File: src/rtl/onehot_scan_if.sv
// Handshake bundle for onehot_scan_decoder: control inputs plus Y/IDX/WRAP outputs.
interface onehot_scan_if #(parameter int N = 3);
    logic               EN;
    logic               LOAD;
    logic [N-1:0]       I;
    logic               STEP;
    logic               DIR;
    logic               AUTO;
    logic [(1<<N)-1:0]  Y;
    logic [N-1:0]       IDX;
    logic               WRAP;

    modport master (output EN, LOAD, I, STEP, DIR, AUTO, input Y, IDX, WRAP);
    modport slave  (input EN, LOAD, I, STEP, DIR, AUTO, output Y, IDX, WRAP);
endinterface

File: src/rtl/onehot_scan_decoder.sv
// Registered binary-to-one-hot decoder with loadable/steppable wrapping index.
// Optional auto-scan prescaler is built only when ONEHOT_SCAN_AUTO_EN is defined.
module onehot_scan_decoder #(
    parameter int N      = 3,
    parameter int PERIOD = 4
) (
    input logic          CLK,
    input logic          RST,
    onehot_scan_if.slave bus
);
    localparam int W = 1 << N;

    logic [N-1:0] idx, idx_nxt;
    logic         wrap, wrap_nxt;
    logic         tick;
    logic         step_take;

    if (PERIOD < 1) begin : g_period_invalid
    end

`ifdef ONEHOT_SCAN_AUTO_EN
    localparam int PW = (PERIOD > 1) ? $clog2(PERIOD) : 1;

    logic [PW-1:0] cnt, cnt_nxt;

    // LOAD, a dropped AUTO and the terminal count all restart the phase.
    always_comb begin
        tick    = bus.AUTO && !bus.LOAD && (cnt == PW'(PERIOD - 1));
        cnt_nxt = cnt + PW'(1);
        if (bus.LOAD || !bus.AUTO || tick)
            cnt_nxt = '0;
    end

    always_ff @(posedge CLK or posedge RST) begin
        if (RST)
            cnt <= '0;
        else if (bus.EN)
            cnt <= cnt_nxt;
    end
`else
    assign tick = 1'b0;
`endif

    // A manual step coinciding with an auto tick still moves only once.
    assign step_take = bus.STEP | tick;

    always_comb begin
        idx_nxt  = idx;
        wrap_nxt = 1'b0;
        if (bus.LOAD) begin
            idx_nxt = bus.I;
        end else if (step_take) begin
            if (bus.DIR) begin
                idx_nxt  = idx - N'(1);
                wrap_nxt = (idx == '0);
            end else begin
                idx_nxt  = idx + N'(1);
                wrap_nxt = (idx == '1);
            end
        end
    end

    always_ff @(posedge CLK or posedge RST) begin
        if (RST) begin
            idx  <= '0;
            wrap <= 1'b0;
        end else if (bus.EN) begin
            idx  <= idx_nxt;
            wrap <= wrap_nxt;
        end
    end

    for (genvar k = 0; k < W; k++) begin : g_lane
        assign bus.Y[k] = bus.EN && (idx == N'(k));
    end

    assign bus.IDX  = idx;
    assign bus.WRAP = wrap;
endmodule

File: src/flat_wrapper.sv
// flat-port wrapper written by rule: the top's interface ports become plain ports
module onehot_scan_decoder_flat 
#(
    parameter int N      = 3,
    parameter int PERIOD = 4
)
  (CLK, RST, bus_EN, bus_LOAD, bus_I, bus_STEP, bus_DIR, bus_AUTO, bus_Y, bus_IDX, bus_WRAP);
  onehot_scan_if #(.N(N)) bus_i ();
  input logic CLK;
  input logic RST;
  input wire logic [$bits(bus_i.EN)-1:0] bus_EN;
  input wire logic [$bits(bus_i.LOAD)-1:0] bus_LOAD;
  input wire logic [$bits(bus_i.I)-1:0] bus_I;
  input wire logic [$bits(bus_i.STEP)-1:0] bus_STEP;
  input wire logic [$bits(bus_i.DIR)-1:0] bus_DIR;
  input wire logic [$bits(bus_i.AUTO)-1:0] bus_AUTO;
  output wire logic [$bits(bus_i.Y)-1:0] bus_Y;
  output wire logic [$bits(bus_i.IDX)-1:0] bus_IDX;
  output wire logic [$bits(bus_i.WRAP)-1:0] bus_WRAP;
  assign bus_i.EN = bus_EN;
  assign bus_i.LOAD = bus_LOAD;
  assign bus_i.I = bus_I;
  assign bus_i.STEP = bus_STEP;
  assign bus_i.DIR = bus_DIR;
  assign bus_i.AUTO = bus_AUTO;
  assign bus_Y = bus_i.Y;
  assign bus_IDX = bus_i.IDX;
  assign bus_WRAP = bus_i.WRAP;
  onehot_scan_decoder #(.N(N), .PERIOD(PERIOD)) u_core (.CLK(CLK), .RST(RST), .bus(bus_i));
endmodule
File: config.mk
export PLATFORM = ihp-sg13g2
export DESIGN_NAME = onehot_scan_decoder_flat
export DESIGN_NICKNAME = d
export VERILOG_FILES = /design/src/rtl/onehot_scan_if.sv /design/src/rtl/onehot_scan_decoder.sv /design/src/flat_wrapper.sv
export SDC_FILE = /design/constraint.sdc
export NUM_CORES = 1
export LEC_CHECK = 0
export BUFFER_PORTS_ARGS = -buffer_cell sg13g2_buf_1
export CAP_MARGIN = 5
export CORE_AREA = 20 20 83 86
export DETAILED_ROUTE_END_ITERATION = 8
export DIE_AREA = 0 0 103 106
export PLACE_DENSITY = 0.32
export SYNTH_ARGS = -nofsm -noshare
export SYNTH_HDL_FRONTEND = slang
export SYNTH_SLANG_ARGS = --single-unit
export TNS_END_PERCENT = 10
File: constraint.sdc
create_clock -name CLK -period 1.21 [get_ports CLK]
set_input_delay 0.0605 -clock CLK [delete_from_list [all_inputs] [get_ports CLK]]
set_output_delay 0.0605 -clock CLK [all_outputs]
set_load 0.02 [all_outputs]
== After elaboration in Yosys (flattened, before gate mapping) ==
Cells that the tools add are included.

* Register bits: 4

* $add $sub $neg: 2
* Equal/unequal tests: 7
* Muxes and demuxes: 6
* Reductions and logical operators: 11

{| class="wikitable"
|+ Operator list
! operator !! number
|-
| 3-bit equality test, second input constant || 4
|-
| 3-bit 2-to-1 mux || 3
|-
| 1-bit logical AND || 8
|-
| 3-bit by 2-bit equality test with 1-bit output, second input constant || 2
|-
| 3-bit by 1-bit adder with 3-bit output, second input constant || 1
|-
| 3-bit by 1-bit equality test with 1-bit output, second input constant || 1
|-
| 3-bit logical NOT || 1
|-
| 1-bit 2-to-1 mux || 3
|-
| 3-bit by 1-bit subtractor with 3-bit output, second input constant || 1
|-
| 2-bit AND reduction || 1
|-
| 2-bit nonzero test || 1
|}

== Logic depth before layout (Yosys ltp) ==
* Word-level depth: 4
* Gate-level depth with buffers: 5
* Mapped depth without buffers: 4

== Least setup slack after synthesis ==
OpenSTA, ideal clock, no wires.

* Kind: flip-flop to flip-flop
* From: register u_core.idx[0], in the netlist u_core.bus.IDX[0]
* To: register u_core.idx[1], in the netlist u_core.bus.IDX[1]
* Setup time: 124 ps
* Data arrival time: 724 ps
* Data required time: 1086 ps
* Path slack: 362 ps
* Cell stages (with the launch flop): 6
* Path buffers: 1
* Clock period less this slack: 848 ps
* Path through: dfrbpq_1 buf_16 xor2_1 nand4_1 o21ai_1 a21oi_1

* Cells in the longest elaborated chain, start to end: 4
* Elaborated cells between the ends (all ways): 5

{| class="wikitable"
|+ Ends and longest elaborated chain
! item !! RTL line !! text
|-
| start, declared || onehot_scan_decoder.sv:13 || <nowiki>logic [N-1:0] idx, idx_nxt;</nowiki>
|-
| start signal, assigned || onehot_scan_decoder.sv:68 || <nowiki>idx <= idx_nxt;</nowiki>
|-
| 3-bit by 1-bit adder with 3-bit output or 3-bit by 1-bit subtractor with 3-bit output (tied branches) || onehot_scan_decoder.sv:57, onehot_scan_decoder.sv:54 ||
|-
| 3-bit 2-to-1 mux (*) || onehot_scan_decoder.sv:53 || <nowiki>if (bus.DIR) begin</nowiki>
|-
| 3-bit 2-to-1 mux (*) || onehot_scan_decoder.sv:52 || <nowiki>end else if (step_take) begin</nowiki>
|-
| 3-bit 2-to-1 mux (*) || onehot_scan_decoder.sv:50 || <nowiki>if (bus.LOAD) begin</nowiki>
|}

Every way passes the cells marked *; elsewhere a longest branch is shown, timed or not. The select of a mux whose other input is x is not followed.
A chain may end at the register's enable or synchronous reset.

== Worst setup path in the final report ==
* From: register u_core.idx[0], in the netlist u_core.bus.IDX[0]
* To: output port bus_Y[3]

* Cells in the longest elaborated chain, start to end: 2

{| class="wikitable"
|+ Ends and longest elaborated chain
! item !! RTL line !! text
|-
| 3-bit by 2-bit equality test with 1-bit output || onehot_scan_decoder.sv:74 || <nowiki>assign bus.Y[k] = bus.EN && (idx == N'(k));</nowiki>
|-
| 1-bit logical AND || onehot_scan_decoder.sv:74 ||
|-
| end, declared || flat_wrapper.sv:17 || <nowiki>output wire logic [$bits(bus_i.Y)-1:0] bus_Y;</nowiki>
|}

No other way between the ends.

==> summary.txt <==
Timing
  • Period utilization: 0.7808
  • Setup violators final: 0
  • Setup slack after layout: 265.2 ps
  • RSZ-0062 raised after global routing: false
  • Max-fanout violation count: 0
  • Setup Skew: 1.456 ps
  • Max_slew headroom: 0.9361
  • Hold WS: between 100 and 150 ps
  • Tightest Pin Transition: between 150 and 200 ps
  • Final min period: roughly 940 ps
  • Final slew viol count: 0
  • Max Clock Freq: 1058 MHz
  • Final Hold Vio Count: 0
  • Sum of negative setup slack: 0 ps

Layout
  • Share of layout cells above drive strength 1: 0.03947
  • Area growth, synth to finish: 17.44%
  • Antenna Cells: 0
  • Most frequent cells in the layout: buf_1 (23), inv_1 (7), nor2_1 (7)
  • Final Net Count: 88
  • Most common cell after layout, fill and taps aside: buf_1
  • Finished Layout Cells: 76

Clock network
  • Clk Latency, worst-skew pair: roughly 140 ps
  • TritonCTS Buffers: 3
  • Clock sink total: 4
  • H-tree depth: 1
  • CTS max path bufs: 2
  • CTS Hold Bufs: 0
  • CTS tree: built
  • CTS clock-pin slew for the worst setup and hold paths: 30 ps
  • Post-CTS Repair Setup Buffers: 0
  • Cts repair resizes: 0
  • CTS root buffer: buf_2

Synthesis
  • Compound-cell area share of the yosys netlist: 0.1960
  • Yosys cell types: 18
  • Mux share of post-synthesis cell area: 0
  • Synth top area share: 0.2943
  • Average size of a mapped cell: ~13 sq um
  • Xor/xnor share of the synthesized area: 0.02180
  • Cell count after synthesis: 53
  • Largest family of logic cells by synthesized area: simple AND/OR/NAND/NOR gates
  • #FFs+latches synth: 4
  • Syn Std Cell Area: 665.9 sq um
  • Register area share after synthesis: 0.2943
  • Net Count, Synth: 63
  • Synth area leader: dfrbpq_1
  • Ys Warns: 1
  • Simple-gate portion of the synthesized area: 0.3134
  • Synth area leaders: dfrbpq_1 (29%), o21ai_1 (8.2%), nor2_1 (7.6%)

Global routing
  • First-pass GRT wire length: 2800 microns
  • Metal4 GRT Util: 0
  • Grt ovf: 0
  • Tot GR Track Use: 0.02370
  • Pin count of the biggest net entering global routing: 9
  • Most Crowded Layer GR: Metal2
  • Antenna violations before repair: 0
  • Vias in the first global route: 412
  • Metal2 track demand over resource: 0.06529
  • Grt Metal3 use: 0.03423

Worst hold path
  • HP Class: primary input to register

Route
  • Post-DRT Antenna Nets: 0
  • Routed len/inst: 22.59 microns
  • Drt total wl: approximately 1700 microns
  • Total vias in the final route: between 300 and 400
  • Via density: 4.987
  • DRC: 0
  • 1st-pass router iterations: 4
  • Iteration-0 DRC Markers: 10

Placement
  • DP Wirelength: about 1500 microns
  • Placement Setup Slack: ~310 ps
  • Placed insts: 73
  • Port buffer count: 20
  • Placer congestion estimate: 0.5048

Setup path
  • Slowest CP cell: dfrbpq_1
  • FF-to-FF path depth: 5
  • Critical Path, Cell by Cell: buf_1, nand2_1, nor2_1, buf_1
  • R2R Setup Slk: approximately 320 ps
  • Worst Path Required: 1150 ps
  • Type of element capturing the critical path: output port
  • Worst reg2reg path endpoint: u_core.bus.WRAP$_DFFE_PP0P_
  • CP Class: register to output port
  • Crit path launch type: register
  • Setup crit start: u_core.bus.IDX[0]$_DFFE_PP0P_
  • Timing endpoint of the critical path: bus_Y[3]
  • Crit path max fanout: 8
  • R2R Path Start: u_core.bus.IDX[0]$_DFFE_PP0P_
  • Max incr delay on CP: 270 ps
  • CP dominant cell by count: buf_1
  • Worst path arrival time: 880 ps

Die
  • Die ar.: 10920 sq um
  • DIE HEIGHT: ~110 microns
  • Core Area: 3774 sq um
  • Tapcell count: 0
  • Initial Util: 0.1764
  • FP Rows: 16
  • # IOs: 22
  • Die W: 103 microns

Run status
  • Outcome: finished, final reports clean

Pwr
  • Power, Total: slightly above 0.4 mW
  • P_leak: 184.7 nW
  • Worst vdd ir: 0.002111 V
  • P per Cell Area: 528.5 nW/um^2

Flow run
  • Max cap viols: 0
-- critical path, delay by kind of cell, from the launching register on --
kind                   cells  cell delay, ps
and+or+nand+nor            2             190
DFF                        1             270
buffers and inverters      2             290
-- flip-flops by register name, summed over array words and instances, names as in the netlist --
signal and cells:
u_core.bus.IDX 3, u_core.bus.WRAP 1
-- where the power goes --
group          internal (mW)  total [mW]  switching, mW
logic                 0.0440       0.117         0.0734
registers              0.197       0.213         0.0159
clock network         0.0484      0.0832         0.0347
total                  0.289       0.413          0.124
-- per-layer routing --
layer   wire length, microns  vias up
Metal5                     0        -
Metal3                   694        0
Metal1                     -      224
Metal4                     0        0
Metal2                  1022      155
-- per-stage QoR --
stage            util  instance area, sq um
5_1_grt        0.2072                 782.0
4_1_cts        0.2072                 782.0
2_1_floorplan       -                 665.9
3_5_place_dp   0.2000                 754.8
6_report       0.2072                 782.0
3_3_place_gp   0.2000                 754.8
-- cell families (layout without fill, tap and decap cells) --
| group | Yosys count | in the layout |
|---|---|---|
| simple gates | 25 | 25 |
| compound gates | 13 | 13 |
| buf+inv | 10 | 33 |
| flops | 4 | 4 |
| xor+xnor | 1 | 1 |
-- area by class of cell --
cell class              instances  area, sq um
fillers                       292         2992
multi-input cells              39        353.8
flip-flops and latches          4        196.0
repair buffers                 23        166.9
inverters                       7        38.10
clock buffers                   3        27.22
-- synth_stat cells, drive strengths merged --
cell type  count
a21oi          2
a22oi          3
nand2b         4
xor2           1
nor2b          3
nor4           1
a21o           2
nand2          5
dfrbpq         4
and2           1
nor3           3
nand4          1
buf            3
o21ai          6
nor2           7
inv            7
-- worst min-delay path by stage --
stage / start / slack (ps) / to / cells past startpoint
final: bus_EN / 130 / u_core.bus.IDX[2]$_DFFE_PP0P_ / 2
after global routing: bus_EN / 150 / u_core.bus.IDX[2]$_DFFE_PP0P_ / 2
after CTS: bus_EN / 140 / u_core.bus.IDX[2]$_DFFE_PP0P_ / 2
after detailed placement: bus_EN / 280 / u_core.bus.IDX[2]$_DFFE_PP0P_ / 2
after global placement: u_core.bus.WRAP$_DFFE_PP0P_ / 280 / u_core.bus.WRAP$_DFFE_PP0P_ / 2
after floorplan: bus_LOAD / 220 / u_core.bus.IDX[2]$_DFFE_PP0P_ / 3
No activity file was read; power rests on OpenSTA's default activity.
